Note: the PDK is modified. The flow below ran on ASAP7 with modified .lib files, in which the cells' delays, pin capacitances and power were randomly rescaled. The results are therefore not those of the original ASAP7. The other PDK files (.lef, .gds, wire RC) are unchanged.

===== src/rtl/spi_ram_ctrl_if.sv =====
// spi_ram_ctrl_if
//   Bundles the SPI-slave side, RAM side and status signals of spi_ram_ctrl.
//   slave  modport: seen by the controller.
//   master modport: seen by whatever surrounds the controller (SPI slave + RAM).
//   Signals:
//     rx_data[9:0], rx_valid     word from SPI slave ([9:8]=cmd, [7:0]=payload)
//     tx_data[7:0], tx_valid     read data back to SPI slave
//     ram_en, ram_we             RAM strobe and direction
//     ram_addr, ram_wdata        RAM address / write data
//     ram_rdata                  RAM read data
//     busy                       controller not in IDLE
//     clr_err                    clear of sticky error flags
//     err_ovf, err_seq           sticky error flags
interface spi_ram_ctrl_if #(
  parameter int ADDR_WIDTH = 8
);
  logic [9:0]            rx_data;
  logic                  rx_valid;
  logic [7:0]            tx_data;
  logic                  tx_valid;
  logic                  ram_en;
  logic                  ram_we;
  logic [ADDR_WIDTH-1:0] ram_addr;
  logic [7:0]            ram_wdata;
  logic [7:0]            ram_rdata;
  logic                  busy;
  logic                  clr_err;
  logic                  err_ovf;
  logic                  err_seq;

  modport slave (
    input  rx_data, rx_valid, ram_rdata, clr_err,
    output tx_data, tx_valid, ram_en, ram_we, ram_addr, ram_wdata,
           busy, err_ovf, err_seq
  );

  modport master (
    output rx_data, rx_valid, ram_rdata, clr_err,
    input  tx_data, tx_valid, ram_en, ram_we, ram_addr, ram_wdata,
           busy, err_ovf, err_seq
  );
endinterface


===== src/rtl/spi_ram_ctrl.sv =====
// spi_ram_ctrl
//   Command controller between an SPI slave and a synchronous single-port RAM.
//   Each 10-bit word from the slave is decoded into a pointer load, a RAM
//   write or a RAM read; read data is returned on tx_data/tx_valid.
//   Ports:
//     clk    clock
//     rst_n  asynchronous reset, active-low
//     bus    spi_ram_ctrl_if.slave (rx/tx handshake, RAM port, status flags)
//   Commands (rx_data[9:8]):
//     00 load write pointer   01 write payload at write pointer
//     10 load read pointer    11 read at read pointer
module spi_ram_ctrl #(
  parameter int ADDR_WIDTH  = 8,
  parameter int RAM_LATENCY = 1,
  parameter int AUTO_INC    = 1
) (
  input  logic           clk,
  input  logic           rst_n,
  spi_ram_ctrl_if.slave  bus
);

  typedef enum logic [1:0] {
    IDLE     = 2'd0,
    WRITE    = 2'd1,
    RD_ISSUE = 2'd2,
    RD_WAIT  = 2'd3
  } state_t;

  localparam logic [ADDR_WIDTH-1:0] PTR_STEP = (AUTO_INC != 0) ? ADDR_WIDTH'(1) : '0;
  localparam logic [1:0]            WAIT_LAST = 2'(RAM_LATENCY - 1);

  state_t                state, state_nx;
  logic                  rx_valid_q;
  logic                  new_word;
  logic                  accept;
  logic [1:0]            cmd;
  logic [7:0]            payload;
  logic [ADDR_WIDTH-1:0] wr_ptr;
  logic [ADDR_WIDTH-1:0] rd_ptr;
  logic                  rd_seen;
  logic [1:0]            wait_cnt;
  logic                  busy_q;

  assign cmd      = bus.rx_data[9:8];
  assign payload  = bus.rx_data[7:0];
  // rx_valid is a level; only its rising edge marks a new word.
  assign new_word = bus.rx_valid & ~rx_valid_q;
  assign accept   = new_word && (state == IDLE);
  assign bus.busy = busy_q;

  always_ff @(posedge clk or negedge rst_n) begin
    if (!rst_n) begin
      state  <= IDLE;
      busy_q <= 1'b0;
    end else begin
      state  <= state_nx;
      busy_q <= (state_nx != IDLE);
    end
  end

  always_comb begin
    state_nx = state;
    case (state)
      IDLE: begin
        if (accept) begin
          if (cmd == 2'b01)      state_nx = WRITE;
          else if (cmd == 2'b11) state_nx = RD_ISSUE;
        end
      end
      WRITE:    state_nx = IDLE;
      RD_ISSUE: state_nx = RD_WAIT;
      RD_WAIT:  if (wait_cnt == WAIT_LAST) state_nx = IDLE;
      default:  state_nx = IDLE;
    endcase
  end

  // RAM strobes are registered on the accept edge so the access occupies
  // exactly the WRITE / RD_ISSUE cycle; address and data hold afterwards.
  always_ff @(posedge clk or negedge rst_n) begin
    if (!rst_n) begin
      rx_valid_q    <= 1'b1;  // a word already present at release is ignored
      wr_ptr        <= '0;
      rd_ptr        <= '0;
      rd_seen       <= 1'b0;
      wait_cnt      <= '0;
      bus.ram_en    <= 1'b0;
      bus.ram_we    <= 1'b0;
      bus.ram_addr  <= '0;
      bus.ram_wdata <= '0;
      bus.tx_data   <= '0;
      bus.tx_valid  <= 1'b0;
    end else begin
      rx_valid_q <= bus.rx_valid;
      bus.ram_en <= 1'b0;

      if (accept) begin
        bus.tx_valid <= 1'b0;
        case (cmd)
          2'b00: wr_ptr <= payload[ADDR_WIDTH-1:0];
          2'b01: begin
            bus.ram_en    <= 1'b1;
            bus.ram_we    <= 1'b1;
            bus.ram_addr  <= wr_ptr;
            bus.ram_wdata <= payload;
          end
          2'b10: begin
            rd_ptr  <= payload[ADDR_WIDTH-1:0];
            rd_seen <= 1'b1;
          end
          default: begin
            bus.ram_en   <= 1'b1;
            bus.ram_we   <= 1'b0;
            bus.ram_addr <= rd_ptr;
          end
        endcase
      end

      if (state == WRITE) wr_ptr <= wr_ptr + PTR_STEP;

      if (state == RD_ISSUE) begin
        rd_ptr   <= rd_ptr + PTR_STEP;
        wait_cnt <= '0;
      end

      if (state == RD_WAIT) begin
        wait_cnt <= wait_cnt + 2'd1;
        // Last wait cycle is exactly when the RAM presents the read data.
        if (wait_cnt == WAIT_LAST) begin
          bus.tx_data  <= bus.ram_rdata;
          bus.tx_valid <= 1'b1;
        end
      end
    end
  end

  // Sticky error flags; a clear wins over a set in the same cycle.
  always_ff @(posedge clk or negedge rst_n) begin
    if (!rst_n) begin
      bus.err_ovf <= 1'b0;
      bus.err_seq <= 1'b0;
    end else if (bus.clr_err) begin
      bus.err_ovf <= 1'b0;
      bus.err_seq <= 1'b0;
    end else begin
      if (new_word && (state != IDLE))              bus.err_ovf <= 1'b1;
      if (accept && (cmd == 2'b11) && !rd_seen)     bus.err_seq <= 1'b1;
    end
  end

endmodule


===== src/flat_wrapper.sv =====
// flat-port wrapper written by rule: the top's interface ports become plain ports
module spi_ram_ctrl_flat 
#(
  parameter int ADDR_WIDTH  = 8,
  parameter int RAM_LATENCY = 1,
  parameter int AUTO_INC    = 1
)
  (clk, rst_n, bus_rx_data, bus_rx_valid, bus_ram_rdata, bus_clr_err, bus_tx_data, bus_tx_valid, bus_ram_en, bus_ram_we, bus_ram_addr, bus_ram_wdata, bus_busy, bus_err_ovf, bus_err_seq);
  spi_ram_ctrl_if #(.ADDR_WIDTH(ADDR_WIDTH)) bus_i ();
  input  logic clk;
  input  logic rst_n;
  input wire logic [$bits(bus_i.rx_data)-1:0] bus_rx_data;
  input wire logic [$bits(bus_i.rx_valid)-1:0] bus_rx_valid;
  input wire logic [$bits(bus_i.ram_rdata)-1:0] bus_ram_rdata;
  input wire logic [$bits(bus_i.clr_err)-1:0] bus_clr_err;
  output wire logic [$bits(bus_i.tx_data)-1:0] bus_tx_data;
  output wire logic [$bits(bus_i.tx_valid)-1:0] bus_tx_valid;
  output wire logic [$bits(bus_i.ram_en)-1:0] bus_ram_en;
  output wire logic [$bits(bus_i.ram_we)-1:0] bus_ram_we;
  output wire logic [$bits(bus_i.ram_addr)-1:0] bus_ram_addr;
  output wire logic [$bits(bus_i.ram_wdata)-1:0] bus_ram_wdata;
  output wire logic [$bits(bus_i.busy)-1:0] bus_busy;
  output wire logic [$bits(bus_i.err_ovf)-1:0] bus_err_ovf;
  output wire logic [$bits(bus_i.err_seq)-1:0] bus_err_seq;
  assign bus_i.rx_data = bus_rx_data;
  assign bus_i.rx_valid = bus_rx_valid;
  assign bus_i.ram_rdata = bus_ram_rdata;
  assign bus_i.clr_err = bus_clr_err;
  assign bus_tx_data = bus_i.tx_data;
  assign bus_tx_valid = bus_i.tx_valid;
  assign bus_ram_en = bus_i.ram_en;
  assign bus_ram_we = bus_i.ram_we;
  assign bus_ram_addr = bus_i.ram_addr;
  assign bus_ram_wdata = bus_i.ram_wdata;
  assign bus_busy = bus_i.busy;
  assign bus_err_ovf = bus_i.err_ovf;
  assign bus_err_seq = bus_i.err_seq;
  spi_ram_ctrl #(.ADDR_WIDTH(ADDR_WIDTH), .RAM_LATENCY(RAM_LATENCY), .AUTO_INC(AUTO_INC)) u_core (.clk(clk), .rst_n(rst_n), .bus(bus_i));
endmodule

===== config.mk =====
export PLATFORM = asap7
export DESIGN_NAME = spi_ram_ctrl_flat
export DESIGN_NICKNAME = d
export VERILOG_FILES = /design/src/rtl/spi_ram_ctrl_if.sv /design/src/rtl/spi_ram_ctrl.sv /design/src/flat_wrapper.sv
export SDC_FILE = /design/constraint.sdc
export NUM_CORES = 1
export LEC_CHECK = 0
export BC_NLDM_LIB_FILES = /design/modified/asap7sc7p5t_AO_RVT_FF_nldm_211120.lib /design/modified/asap7sc7p5t_INVBUF_RVT_FF_nldm_220122.lib /design/modified/asap7sc7p5t_OA_RVT_FF_nldm_211120.lib /design/modified/asap7sc7p5t_SIMPLE_RVT_FF_nldm_211120.lib /design/modified/asap7sc7p5t_SEQ_RVT_FF_nldm_220123.lib
export BUFFER_PORTS_ARGS = -buffer_cell BUFx2_ASAP7_75t_R
export CORE_ASPECT_RATIO = 1.2
export CORE_UTILIZATION = 55
export CORNER = BC
export CTS_CLUSTER_SIZE = 28
export DETAILED_ROUTE_END_ITERATION = 10
export GPL_TIMING_DRIVEN = 0
export MAX_ROUTING_LAYER = M5
export PLACE_DENSITY = 0.79
export SETUP_SLACK_MARGIN = 5.0
export SLEW_MARGIN = 20
export SYNTH_ARGS = -nofsm -noshare
export SYNTH_HDL_FRONTEND = slang
export SYNTH_SLANG_ARGS = --single-unit

===== constraint.sdc =====
# times in ps, capacitances in fF
create_clock -name clk -period 340 [get_ports clk]
set_input_delay 17 -clock clk [delete_from_list [all_inputs] [get_ports clk]]
set_output_delay 17 -clock clk [all_outputs]
set_load 0.5 [all_outputs]

===== asap7_excerpts/config.mk =====
# Some lines of asap7/config.mk
# A value set with ?= is a default, which the design's own settings replace.
export DONT_USE_CELLS          = *x1p*_ASAP7* *xp*_ASAP7*
export DONT_USE_CELLS          += SDF* ICG*
export MIN_ROUTING_LAYER       ?= M2
export MIN_CLK_ROUTING_LAYER   ?= M4
export MAX_ROUTING_LAYER       ?= M7

===== asap7_excerpts/tech.lef =====
# Some lines of asap7/lef/asap7_tech_1x_201209.lef
LAYER M1
  TYPE ROUTING ;
  DIRECTION VERTICAL ;
  PITCH 0.036 ;
  WIDTH 0.018 ;
END M1
LAYER M2
  TYPE ROUTING ;
  DIRECTION HORIZONTAL ;
  WIDTH 0.018 ;
  PITCH 0.045 0.036 ;
END M2
LAYER M3
  TYPE ROUTING ;
  DIRECTION VERTICAL ;
  PITCH 0.036 ;
  WIDTH 0.018 ;
END M3
LAYER M4
  TYPE ROUTING ;
  DIRECTION HORIZONTAL ;
  PITCH 0.048 ;
  WIDTH 0.024 ;
END M4
LAYER M5
  TYPE ROUTING ;
  DIRECTION VERTICAL ;
  PITCH 0.048 ;
  WIDTH 0.024 ;
END M5
LAYER M6
  TYPE ROUTING ;
  DIRECTION HORIZONTAL ;
  PITCH 0.064 ;
  WIDTH 0.032 ;
END M6
LAYER M7
  TYPE ROUTING ;
  DIRECTION VERTICAL ;
  PITCH 0.064 ;
  WIDTH 0.032 ;
  TYPE ROUTING ;
  DIRECTION VERTICAL ;
END M7
# Some lines of asap7/lef/asap7sc7p5t_28_R_1x_220121a.lef
SITE asap7sc7p5t
  CLASS CORE ;
  SIZE 0.054 BY 0.270 ;
END asap7sc7p5t

===== asap7_excerpts/setRC.tcl =====
# Some lines of asap7/setRC.tcl
# kohm/um and fF/um, for estimates until the routed wires are extracted.
set_layer_rc -layer M2 -resistance 4.62311E-02 -capacitance 1.84542E-01
set_layer_rc -layer M3 -resistance 3.63251E-02 -capacitance 1.53955E-01
set_layer_rc -layer M4 -resistance 2.03083E-02 -capacitance 1.89434E-01
set_layer_rc -layer M5 -resistance 1.93005E-02 -capacitance 1.71593E-01
set_layer_rc -layer M6 -resistance 1.18619E-02 -capacitance 1.76146E-01
set_layer_rc -layer M7 -resistance 1.25311E-02 -capacitance 1.47030E-01
set_wire_rc -signal -resistance 3.23151E-02 -capacitance 1.73323E-01
set_wire_rc -clock -resistance 5.13971E-02 -capacitance 1.44549E-01

===== asap7_excerpts/modified/cells.lib =====
/* modified .lib (not the original values) */
/* An excerpt, not the whole library; the values are the modified ones that the flow read. Cells:
   for some kinds of gate, the type with the most instances after synthesis (run 1). Some cells of
   the worst setup path after synthesis (run 1) are included. Some of that path's arcs have their
   delay table, with only the index points near the path's slews and loads. Where several tables fit
   an arc's edges, the slowest sets its delay; tables that set no delay on this path are left out.
   Further tables are examples, with their first few index points only. Units and nominal
   conditions, the same in each file, are given once. Everything else is left out. */
/* /design/modified/asap7sc7p5t_AO_RVT_FF_nldm_211120.lib (modified) */
library (asap7sc7p5t_AO_RVT_FF_nldm_211120) {
  delay_model : table_lookup;
  capacitive_load_unit (1,ff);
  leakage_power_unit : "1pW";
  time_unit : "1ps";
  voltage_unit : "1V";
  nom_voltage : 0.77;
  lu_table_template (delay_template_7x7_x1) {
    variable_1 : input_net_transition;
    variable_2 : total_output_net_capacitance;
  }
  power_lut_template (power_template_7x7_x1) {
    variable_1 : input_transition_time;
    variable_2 : total_output_net_capacitance;
  }
  cell (AO21x1_ASAP7_75t_R) {
    area : 0.08748;
    leakage_power () {
      value : 80.3748;
    }
    pin (Y) {
      direction : output;
      function : "(A1 * A2) + (B)";
      timing () {
        related_pin : "A1";
        timing_sense : positive_unate;
        timing_type : combinational;
        cell_rise (delay_template_7x7_x1) {
          index_1 ("5, 10, 20");
          index_2 ("0.72, 1.44");
          values ( \
            "16.2433, 19.2398", \
            "17.3998, 20.4013", \
            "19.3148, 22.3711" \
          );
        }
      }
      internal_power () {
        related_pin : "B";
        when : "(!A1 * !A2)";
        rise_power (power_template_7x7_x1) {
          index_1 ("5, 10, 20");
          index_2 ("0.72, 1.44, 2.88");
          values ( \
            "0.0934222, 0.0978173, 0.101629", \
            "0.0889365, 0.092553, 0.096498", \
            "0.08631, 0.0895883, 0.0937545" \
          );
        }
      }
    }
    pin (A1) {
      direction : input;
      capacitance : 0.595208;
    }
    pin (A2) {
      direction : input;
      capacitance : 0.608806;
    }
    pin (B) {
      direction : input;
      capacitance : 0.609084;
    }
  }
}
/* /design/modified/asap7sc7p5t_INVBUF_RVT_FF_nldm_220122.lib (modified) */
library (asap7sc7p5t_INVBUF_RVT_FF_nldm_211120) {
  lu_table_template (delay_template_7x7_x1) {
    variable_1 : input_net_transition;
    variable_2 : total_output_net_capacitance;
  }
  power_lut_template (power_template_7x7_x1) {
    variable_1 : input_transition_time;
    variable_2 : total_output_net_capacitance;
  }
  cell (BUFx2_ASAP7_75t_R) {
    area : 0.0729;
    leakage_power () {
      value : 87.8484;
    }
    pin (Y) {
      direction : output;
      function : "A";
    }
    pin (A) {
      direction : input;
      capacitance : 0.432782;
    }
  }
  cell (BUFx3_ASAP7_75t_R) {
    area : 0.08748;
    pin (Y) {
      direction : output;
      function : "A";
      timing () {
        related_pin : "A";
        timing_sense : positive_unate;
        timing_type : combinational;
        cell_fall (delay_template_7x7_x1) {
          index_1 ("10, 20");
          index_2 ("5.76, 11.52");
          values ( \
            "18.2915, 23.1391", \
            "21.408, 26.2685" \
          );
        }
      }
    }
    pin (A) {
      direction : input;
      capacitance : 0.520135;
    }
  }
  cell (INVx1_ASAP7_75t_R) {
    area : 0.04374;
    leakage_power () {
      value : 34.8993;
    }
    pin (Y) {
      direction : output;
      function : "!A";
      timing () {
        related_pin : "A";
        timing_sense : negative_unate;
        timing_type : combinational;
        cell_rise (delay_template_7x7_x1) {
          index_1 ("5, 10, 20");
          index_2 ("0.72, 1.44");
          values ( \
            "6.53804, 9.02404", \
            "8.3986, 11.141", \
            "11.0317, 14.6743" \
          );
        }
      }
      internal_power () {
        related_pin : "A";
        rise_power (power_template_7x7_x1) {
          index_1 ("5, 10");
          index_2 ("0.72, 1.44");
          values ( \
            "0.120208, 0.123803", \
            "0.115739, 0.117903" \
          );
        }
      }
    }
    pin (A) {
      direction : input;
      capacitance : 0.492276;
    }
  }
}
/* /design/modified/asap7sc7p5t_OA_RVT_FF_nldm_211120.lib (modified) */
library (asap7sc7p5t_OA_RVT_FF_nldm_211120) {
  lu_table_template (delay_template_7x7_x1) {
    variable_1 : input_net_transition;
    variable_2 : total_output_net_capacitance;
  }
  cell (OA211x2_ASAP7_75t_R) {
    area : 0.11664;
    leakage_power () {
      value : 109.87;
    }
    pin (Y) {
      direction : output;
      function : "(A1 * B * C) + (A2 * B * C)";
    }
    pin (A1) {
      direction : input;
      capacitance : 0.481638;
    }
    pin (A2) {
      direction : input;
      capacitance : 0.507673;
    }
    pin (B) {
      direction : input;
      capacitance : 0.388945;
    }
    pin (C) {
      direction : input;
      capacitance : 0.398062;
    }
  }
  cell (OA21x2_ASAP7_75t_R) {
    area : 0.10206;
    pin (Y) {
      direction : output;
      function : "(A1 * B) + (A2 * B)";
      timing () {
        related_pin : "B";
        timing_sense : positive_unate;
        timing_type : combinational;
        when : "(A1 * !A2)";
        cell_rise (delay_template_7x7_x1) {
          index_1 ("10, 20");
          index_2 ("1.44, 2.88, 5.76");
          values ( \
            "18.167, 20.8693, 25.511", \
            "20.0675, 22.7659, 27.4114" \
          );
        }
      }
    }
    pin (A1) {
      direction : input;
      capacitance : 0.550338;
    }
    pin (A2) {
      direction : input;
      capacitance : 0.577156;
    }
    pin (B) {
      direction : input;
      capacitance : 0.566326;
    }
  }
}
/* /design/modified/asap7sc7p5t_SIMPLE_RVT_FF_nldm_211120.lib (modified) */
library (asap7sc7p5t_SIMPLE_RVT_FF_nldm_250407) {
  lu_table_template (delay_template_7x7) {
    variable_1 : input_net_transition;
    variable_2 : total_output_net_capacitance;
  }
  cell (AND3x1_ASAP7_75t_R) {
    area : 0.08748;
    cell_leakage_power : 89.6304;
    leakage_power () {
      value : 89.6304;
    }
    pin (Y) {
      direction : output;
      function : "(A * B * C)";
      timing () {
        related_pin : "A";
        timing_sense : positive_unate;
        timing_type : combinational;
        cell_rise (delay_template_7x7) {
          index_1 ("5, 10, 20");
          index_2 ("0.72, 1.44, 2.88");
          values ( \
            "15.5534, 18.0812, 22.3976", \
            "16.7933, 19.3071, 23.6168", \
            "19.2512, 21.7781, 26.1014" \
          );
        }
      }
    }
    pin (A) {
      direction : input;
      capacitance : 0.457325;
    }
    pin (B) {
      direction : input;
      capacitance : 0.428713;
    }
    pin (C) {
      direction : input;
      capacitance : 0.451792;
    }
  }
  cell (NAND2x1_ASAP7_75t_R) {
    area : 0.08748;
    cell_leakage_power : 69.3717;
    leakage_power () {
      value : 69.3717;
    }
    pin (Y) {
      direction : output;
      function : "(!A) + (!B)";
      timing () {
        related_pin : "B";
        timing_sense : negative_unate;
        timing_type : combinational;
        cell_rise (delay_template_7x7) {
          index_1 ("10, 20, 40");
          index_2 ("0.72, 1.44");
          values ( \
            "10.3791, 13.1888", \
            "13.3614, 17.0772", \
            "17.7285, 22.5967" \
          );
        }
      }
    }
    pin (A) {
      direction : input;
      capacitance : 0.798445;
    }
    pin (B) {
      direction : input;
      capacitance : 0.799607;
    }
  }
  cell (NOR2x1_ASAP7_75t_R) {
    area : 0.08748;
    cell_leakage_power : 70.1855;
    leakage_power () {
      value : 70.1855;
    }
    pin (Y) {
      direction : output;
      function : "(!A * !B)";
      timing () {
        related_pin : "A";
        timing_sense : negative_unate;
        timing_type : combinational;
        cell_rise (delay_template_7x7) {
          index_1 ("5, 10, 20");
          index_2 ("0.72, 1.44, 2.88");
          values ( \
            "7.00172, 8.95111, 12.7639", \
            "8.25938, 10.271, 14.1028", \
            "9.87965, 12.278, 16.5358" \
          );
        }
      }
    }
    pin (A) {
      direction : input;
      capacitance : 1.11123;
    }
    pin (B) {
      direction : input;
      capacitance : 1.12627;
    }
  }
  cell (OR3x1_ASAP7_75t_R) {
    area : 0.08748;
    cell_leakage_power : 52.4208;
    leakage_power () {
      value : 52.4208;
    }
    pin (Y) {
      direction : output;
      function : "(A) + (B) + (C)";
    }
    pin (A) {
      direction : input;
      capacitance : 0.45105;
    }
    pin (B) {
      direction : input;
      capacitance : 0.423099;
    }
    pin (C) {
      direction : input;
      capacitance : 0.445925;
    }
  }
  cell (OR4x1_ASAP7_75t_R) {
    area : 0.10206;
    pin (Y) {
      direction : output;
      function : "(A) + (B) + (C) + (D)";
      timing () {
        related_pin : "D";
        timing_sense : positive_unate;
        timing_type : combinational;
        cell_fall (delay_template_7x7) {
          index_1 ("10, 20");
          index_2 ("0.72, 1.44");
          values ( \
            "32.0523, 35.5606", \
            "33.8899, 37.4078" \
          );
        }
      }
    }
    pin (A) {
      direction : input;
      capacitance : 0.453282;
    }
    pin (B) {
      direction : input;
      capacitance : 0.423415;
    }
    pin (C) {
      direction : input;
      capacitance : 0.42251;
    }
    pin (D) {
      direction : input;
      capacitance : 0.435006;
    }
  }
  cell (TIEHIx1_ASAP7_75t_R) {
    area : 0.04374;
    cell_leakage_power : 0.639986;
    leakage_power () {
      value : 0.639986;
    }
    pin (H) {
      direction : output;
      function : "1";
    }
  }
}
/* /design/modified/asap7sc7p5t_SEQ_RVT_FF_nldm_220123.lib (modified) */
library (asap7sc7p5t_SEQ_RVT_FF_nldm_220123) {
  lu_table_template (delay_template_7x7) {
    variable_1 : input_net_transition;
    variable_2 : total_output_net_capacitance;
  }
  power_lut_template (passive_power_template_7x1) {
    variable_1 : input_transition_time;
  }
  cell (DFFASRHQNx1_ASAP7_75t_R) {
    area : 0.37908;
    leakage_power () {
      value : 228.805;
    }
    pin (QN) {
      direction : output;
      function : "IQN";
      timing () {
        related_pin : "CLK";
        timing_sense : non_unate;
        timing_type : rising_edge;
        cell_fall (delay_template_7x7) {
          index_1 ("5, 10");
          index_2 ("1.44, 2.88");
          values ( \
            "50.1465, 57.9782", \
            "52.0526, 59.8852" \
          );
        }
      }
    }
    pin (CLK) {
      direction : input;
      capacitance : 0.447805;
      internal_power () {
        when : "(!D * !RESETN * !SETN * !QN)";
        rise_power (passive_power_template_7x1) {
          index_1 ("5, 10");
          values ( \
            "0.277635, 0.273618" \
          );
        }
      }
    }
    pin (D) {
      direction : input;
      capacitance : 0.554852;
    }
    pin (RESETN) {
      direction : input;
      capacitance : 0.714589;
    }
    pin (SETN) {
      direction : input;
      capacitance : 1.03637;
    }
    ff (IQN,IQNN) {
      clear : "!SETN";
      clocked_on : "CLK";
      next_state : "!D";
      preset : "!RESETN";
    }
  }
}

Results with the modified .lib:
======== Cells and area after synthesis (run 1), for the excerpt's cell types ========
cells by type
  library cell                   number  total area (µm²)
  DFFASRHQNx1                    52      19.712
  INVx1                          50      2.187
  AO21x1                         34      2.974
  AND3x1                         16      1.400
  NAND2x1                        13      1.137
  NOR2x1                         12      1.050
  OA211x2                        10      1.166
  OA21x2                         10      1.021
  BUFx2                          9       0.656
  OR3x1                          6       0.525
  OR4x1                          3       0.306
  BUFx3                          3       0.262
  TIEHIx1                        1       0.044
  types not in the excerpt (17)  59      6.692
  total                          278     39.133

======== Slew, load and delay along the worst setup path after synthesis (run 1) ========
No wires, ideal clock.
launch
  kind .................................... reg-to-reg
  launch clock arrival .................... 0.0 ps
arc by arc
  library cell  pins     transitions  input transition (ps)  fanout  load capacitance (fF)  arc delay (ps)
  DFFASRHQNx1   CLK->QN  rise->fall   0.0                    4       2.21                   52.4
  BUFx2         A->Y     fall->fall   28.8                   10      4.55                   25.0
  OR4x1         D->Y     fall->fall   15.1                   1       0.52                   32.0
  BUFx3         A->Y     fall->fall   10.8                   8       6.03                   18.8
  BUFx2         A->Y     fall->fall   13.3                   10      6.64                   23.4
  NAND2x1       B->Y     fall->rise   19.7                   1       0.57                   12.5
  OA21x2        B->Y     rise->rise   16.6                   1       0.55                   17.8
at the end point
  arrival ................................. 181.8 ps
  data required time ...................... 321.8 ps
  setup slack ............................. 140.0 ps

Results with the modified .lib:
==> results of run 1 <==
## power groups by stage
| stage | combinational [mW] | sequential [mW] | clock, mW |
|---|---|---|---|
| detailed placement | 0.330 | 0.371 | 0 |
| floorplan | 0.252 | 0.359 | 0 |
| global placement | 0.325 | 0.369 | 0 |
| CTS | 0.337 | 0.365 | 0.0859 |
| global route | 0.360 | 0.372 | 0.0912 |
| finish | 0.337 | 0.366 | 0.0847 |
## critical path, delay by kind of cell, from the launching register on
kind / cells / cell delay [ps]
AO/OA/AOI/OAI: 1 / 38
AND/OR/NAND/NOR: 3 / 96
flip-flops: 1 / 67
## area by class of cell
class | instances | area, um2
flip-flops and latches | 52 | 19.71
fillers | 365 | 18.06
multi-input cells | 160 | 15.95
repair buffers | 87 | 6.342
tie cells | 52 | 2.274
inverters | 51 | 2.245
well taps | 66 | 1.925
plain buffers | 14 | 1.181
clock buffers | 5 | 0.3645
clock inverters | 3 | 0.2624
## metal layers
layer,vias up,routed length [um]
M7,-,0
M6,0,0
M5,0,28
M4,37,70
M3,192,418
M2,1639,267
M1,1172,-
## metrics by stage
stage | utilization | hold WS, ps | area [um2]
after detailed placement | 0.6880 | 19.51 | 47.01
final | 0.7356 | 0.1549 | 50.26
after floorplan | - | -14.98 | 41.36
after CTS | 0.7345 | 0.2301 | 50.18
after global routing | 0.7356 | 1.449 | 50.26
after global placement | 0.6880 | 19.81 | 47.01
## placed cells by master, fill, tap and decap left out, types with 10 or more instances in the layout
cell         instances
AOI21x1             10
NAND2x1             13
BUFx2              101
AO21x1              34
DFFASRHQNx1         52
AND3x1              16
NOR2x1              12
OA211x2             10
OA21x2              10
AND2x2              12
TIEHIx1             52
INVx1               50
## state kept, by name (all words and copies together), names as in the netlist, 2 cells and up
signal,cells
u_core.bus.ram_wdata,8
u_core.bus.tx_data,8
u_core.wr_ptr,8
u_core.state,2
u_core.wait_cnt,2
u_core.bus.ram_addr,8
u_core.rd_ptr,8
## final timing paths
| check | endpoint | cells past startpoint | from | slack [ps] |
|---|---|---|---|---|
| worst max-delay path | u_core.wr_ptr[7]$_DFFE_PN0P_ | 4 | u_core.wr_ptr[0]$_DFFE_PN0P_ | 122 |
| worst min-delay path | u_core.bus.err_seq$_DFFE_PN0P_ | 2 | rst_n | 0.2 |
| worst max register to register | u_core.wr_ptr[7]$_DFFE_PN0P_ | 4 | u_core.wr_ptr[0]$_DFFE_PN0P_ | 122 |
| worst min register to register | u_core.bus.tx_valid$_DFF_PN0_ | 1 | u_core.bus.tx_valid$_DFF_PN0_ | 44 |
| max in group asynchronous | u_core.rx_valid_q$_DFF_PN1_ | 2 | rst_n | 274 |
| min in group clk | u_core.wr_ptr[4]$_DFFE_PN0P_ | 4 | bus_rx_data[4] | 2 |
## timing repair
action	4_1_cts	5_1_grt
setup buffers	0	0
hold buffers	35	1
hold endpoints to repair	64	1
## logic make-up (layout without fill, tap and decap cells)
| logic type | Yosys count | in the layout |
|---|---|---|
| flops | 52 | 52 |
| buf+inv | 65 | 160 |
| simple gates | 81 | 81 |
| compound gates | 79 | 79 |
| other cells | 1 | 52 |
==> results.py, run 1 <==
metrics = {
    "outcome": {
        "status": "finished clean",
    },
    "yosys": {
        "async_flop_share": 1.000,
        "synth_area_leaders": "DFFASRHQNx1 50%, AO21x1 7.6%, INVx1 5.6%",
        "ys_seq_area_frac": 0.5037,
        "yosysWarnings": 1,
        "synth_compound_area_frac": 0.2116,
        "avgSynthCellArea_um2": 0.1408,
        "synthSimpleGateAreaFrac": 0.1960,
        "synth_comb_area_leader": "compound AO/OA/AOI/OAI gates",
        "synth.cell_area_um2": 39.13,
        "synthCells": 278,
        "synth_top_area_frac": 0.5037,
        "synthAdderAreaFrac": 0,
        "ys_ff_latch": 52,
        "synth-main-ff-cell": "DFFASRHQNx1",
        "synth_largest_area_cell": "DFFASRHQNx1",
        "synth.distinct_cells": 30,
        "synth_common_cells": "52 x DFFASRHQNx1, 50 x INVx1, 34 x AO21x1",
        "yosys.cell_count.top_type": "DFFASRHQNx1",
        "yosys.area_share.xor_xnor": 0,
    },
    "route": {
        "dr.pass1.iters": 4,
        "drt_iter0_markers": 83,
        "drt-total-wl_um": 784,
        "drc_errors": 0,
        "wl_per_cell_um": 1.600,
        "vias": 3040,
        "ant_nets": 0,
        "vias_per_cell": 6.204,
    },
    "place": {
        "gp_congestion": 0.5633,
        "place_inst": 446,
        "hpwl_um": 564.2,
        "numPortBuffers": 51,
        "preCtsSetupSlack_ps": 127.3,
    },
    "final_layout": {
        "syn_to_final_growth_pct": 28.43,
        "drive_gt1_frac": 0.3561,
        "stdcell_count": 490,
        "n_antenna_cell": 0,
        "fin_nets": 445,
    },
    "power_and_ir_drop": {
        "clockPowerShare": 0.108,
        "leakage_nw": 25.81,
        "power_switching_mw": 0.3151,
        "p_total_mw": 0.7878,
        "combPwrFrac": 0.428,
        "switching_share": 0.3999,
        "ir_drop_v": 0.003170,
        "pwr-share-seq": 0.464,
        "power.density_nw_per_um2": 15680,
        "p_int_mw": 0.4727,
    },
    "setup_path": {
        "critPathCaptureType": "register",
        "startpoint_type": "register",
        "cp_data_arrival_time_ps": 243,
        "path_cells": "OR4x2, OR3x1, AO32x1, NOR3x1",
        "critical_path_required_ps": 365,
        "cp_max_fo": 5,
        "max_stage_delay_ps": 67,
        "critPathKind": "reg2reg",
        "cp_slowest_cell": "DFFASRHQNx1",
    },
    "global_routing": {
        "gr-usage-m4": 0.02183,
        "grt_overflow": 0,
        "grt_pass1_wl_mm": 1.330,
        "grt_pass1_vias": 2956,
        "grt_use_total": 0.1203,
        "grt_max_degree": 53,
        "grt_util_m3": 0.2100,
        "grt_busiest_layer": "M3",
        "gr-usage-m2": 0.1881,
    },
    "cts": {
        "cts.clk_slew.worst_paths_ps": 32,
        "cts_root_buffer": "BUFx2",
        "cts.sinks": 52,
        "cts_tree": "done",
        "cts_buffers": 5,
        "ctsHtreeMaxLevel": 2,
        "ctsLongestPathBuffers": 2,
        "cts_resized": 0,
        "insertion_delay_ps": 41,
    },
    "floorplanning": {
        "die-area_um2": 109.0,
        "die_width_um": 9.700,
        "core_um2": 68.32,
        "initial_core_util": 0.5728,
        "rows": 33,
        "ioPinCount": 52,
        "fp.dieH_um": 11.24,
    },
    "flow_run": {
        "cap_violations": 0,
    },
    "timing": {
        "max_clock_freq_mhz": 4589,
        "setup_viol": 0,
        "worst_slew_pin_slew_ps": 153.8,
        "setup_ws_ps": 122.1,
        "grt_setup_unrepaired": "no",
        "finalMaxSlewViolations": 0,
        "relSlewSlack": 0.5195,
        "clock_skew_ps": 3.595,
        "period_minus_slack_ps": 217.9,
        "finalCritPeriodShare": 0.6409,
        "tns_ps": 0,
        "hold_viol_final": 0,
    },
    "hold_path": {
        "min_path_type": "in2async",
    },
}
Power figures use the tool's default switching activity.
==> run 2: changes to the inputs <==
- CORE_UTILIZATION: 55 -> 51
- PLACE_DENSITY: 0.79 -> 0.78
- clock period: 340 -> 180 ps (I/O delays scaled with it)
Results with the modified .lib:
==> results.py, run 2 (same netlist as run 1, synthesis figures left out) <==
metrics = {
    "outcome": {
        "status": "complete, but fails checks",
        "failed_checks": "negative setup slack",
    },
    "route": {
        "vias": 3355,
        "ant_nets": 0,
        "dr.pass1.iters": 4,
        "drc_errors": 0,
        "vias_per_cell": 6.045,
        "wl_per_cell_um": 1.732,
        "drt-total-wl_um": 961,
        "drt_iter0_markers": 97,
    },
    "cts": {
        "cts.sinks": 52,
        "cts_root_buffer": "BUFx2",
        "cts_tree": "done",
        "insertion_delay_ps": 41,
        "cts.clk_slew.worst_paths_ps": 33,
        "ctsHtreeMaxLevel": 2,
        "cts_buffers": 5,
        "ctsLongestPathBuffers": 2,
    },
    "timing": {
        "relSlewSlack": 0.5268,
        "whs_ps": 2.210,
        "finalMaxSlewViolations": 0,
        "period_minus_slack_ps": 199.9,
        "setup_ws_ps": -19.95,
        "setup_viol": 39,
        "hold_viol_final": 0,
        "clock_skew_ps": 4.134,
        "grt_setup_unrepaired": "yes",
        "tns_ps": -511.8,
        "finalCritPeriodShare": 1.111,
        "worst_slew_pin_slew_ps": 151.4,
        "max_clock_freq_mhz": 5001,
    },
    "setup_path": {
        "cp_max_fo": 8,
        "critPathKind": "reg2reg",
        "rr_endpoint": "u_core.rd_ptr[3]$_DFFE_PN0P_",
        "cp-startpoint": "u_core.state[0]$_DFF_PN0_",
        "setup.worst_path.end": "u_core.rd_ptr[3]$_DFFE_PN0P_",
        "rrSetupSlack_ps": -20,
        "critPathCaptureType": "register",
        "reg2reg_depth": 6,
        "critical_path_required_ps": 208,
        "cp_data_arrival_time_ps": 228,
        "r2r_start": "u_core.state[0]$_DFF_PN0_",
        "startpoint_type": "register",
    },
    "final_layout": {
        "drive_gt1_frac": 0.4784,
        "final_cell_mix": "112 x BUFx2, 52 x DFFASRHQNx1, 52 x TIEHIx1",
        "n_antenna_cell": 0,
        "syn_to_final_growth_pct": 50.45,
        "n_fill_cell": 359,
        "fin_nets": 506,
        "mostFrequentLayoutCell": "BUFx2",
    },
    "place": {
        "hpwl_um": 578.7,
        "gp_congestion": 0.5547,
        "numPortBuffers": 51,
        "preCtsSetupSlack_ps": -25.56,
    },
    "global_routing": {
        "grt_overflow": 0,
        "grt_pass1_wl_mm": 1.447,
        "grt_max_degree": 48,
        "grt_pass1_vias": 3136,
        "grt_use_total": 0.1243,
    },
    "power_and_ir_drop": {
        "leakage_nw": 37.21,
        "ir_drop_v": 0.006036,
        "power.density_nw_per_um2": 28210,
    },
    "hold_path": {
        "hold_path_depth": 4,
        "min_path_type": "in2reg",
    },
    "floorplanning": {
        "die_width_um": 9.996,
        "ioPinCount": 52,
        "core_um2": 75.01,
        "initial_core_util": 0.5217,
        "fp.dieH_um": 11.60,
        "rows": 35,
        "die-area_um2": 115.9,
    },
    "flow_run": {
        "cap_violations": 0,
    },
}
run 2: changes by cell type in the layout (fill, tap and decap cells not counted), sizes merged:
cell,before,now
BUF,106,167
run 2: stage by stage:
step	power, mW	cells	area [um2]	utilization
after floorplan	1.159	329	41.55	-
after global placement	1.315	450	47.31	0.6307
after detailed placement	1.330	450	47.31	0.6307
after CTS	1.590	532	55.21	0.7361
after global routing	1.725	555	58.87	0.7848
final	1.661	555	58.87	0.7848
run 2: area by class of cell:
class / count / area [um2] / area share
flip-flops and latches: 52 / 19.71 / 0.3348
multi-input cells: 160 / 17.60 / 0.2989
repair buffers: 149 / 12.52 / 0.2127
inverters: 51 / 2.289 / 0.03888
tie cells: 52 / 2.274 / 0.03863
well taps: 70 / 2.041 / 0.03467
plain buffers: 13 / 1.808 / 0.03071
clock buffers: 5 / 0.3645 / 0.006191
clock inverters: 3 / 0.2624 / 0.004458
run 2: how the worst min path moves through the flow:
stage | start | endpoint | slack [ps]
after global routing | bus_ram_rdata[6] | u_core.bus.tx_data[6]$_DFFE_PN0P_ | -0.2
final | bus_ram_rdata[6] | u_core.bus.tx_data[6]$_DFFE_PN0P_ | 2
after floorplan | rst_n | u_core.rx_valid_q$_DFF_PN1_ | -23
after CTS | bus_ram_rdata[6] | u_core.bus.tx_data[6]$_DFFE_PN0P_ | 0.02
after global placement | bus_rx_valid | u_core.rx_valid_q$_DFF_PN1_ | 11
after detailed placement | bus_rx_valid | u_core.rx_valid_q$_DFF_PN1_ | 11
run 2: power breakdown:
group	internal [mW]	switching [mW]	total [mW]
Combinational	0.384	0.435	0.818
Clock	0.0306	0.133	0.163
Sequential	0.574	0.106	0.679
run 2: what timing repair did:
action                                 in CTS  in global routing
cloned                                      0                  1
hold buffers                               43                 11
gates resized for setup                    27                 31
setup buffers                              32                 11
endpoints found under the hold margin      85                 11
pin swaps                                  17                 22
setup endpoints to repair                  43                 47
run 2: routing by layer:
metal,GRT usage,routed length [um],vias up,share of wire
M2,0.2001,304,1812,0.32
M1,-,-,1294,-
M7,-,0,-,0
M6,-,0,0,0
M3,0.2130,535,213,0.56
M5,0.02416,29,0,0.030
M4,0.02289,91,36,0.095
run 2: worst max-delay path, stage by stage, from the launching register on:
cell and delay [ps]:
DFFASRHQNx1 66, INVx2 11, BUFx6f 15, OR5x1 39
BUFx6f 18, OA211x2 28, NOR2x1 9
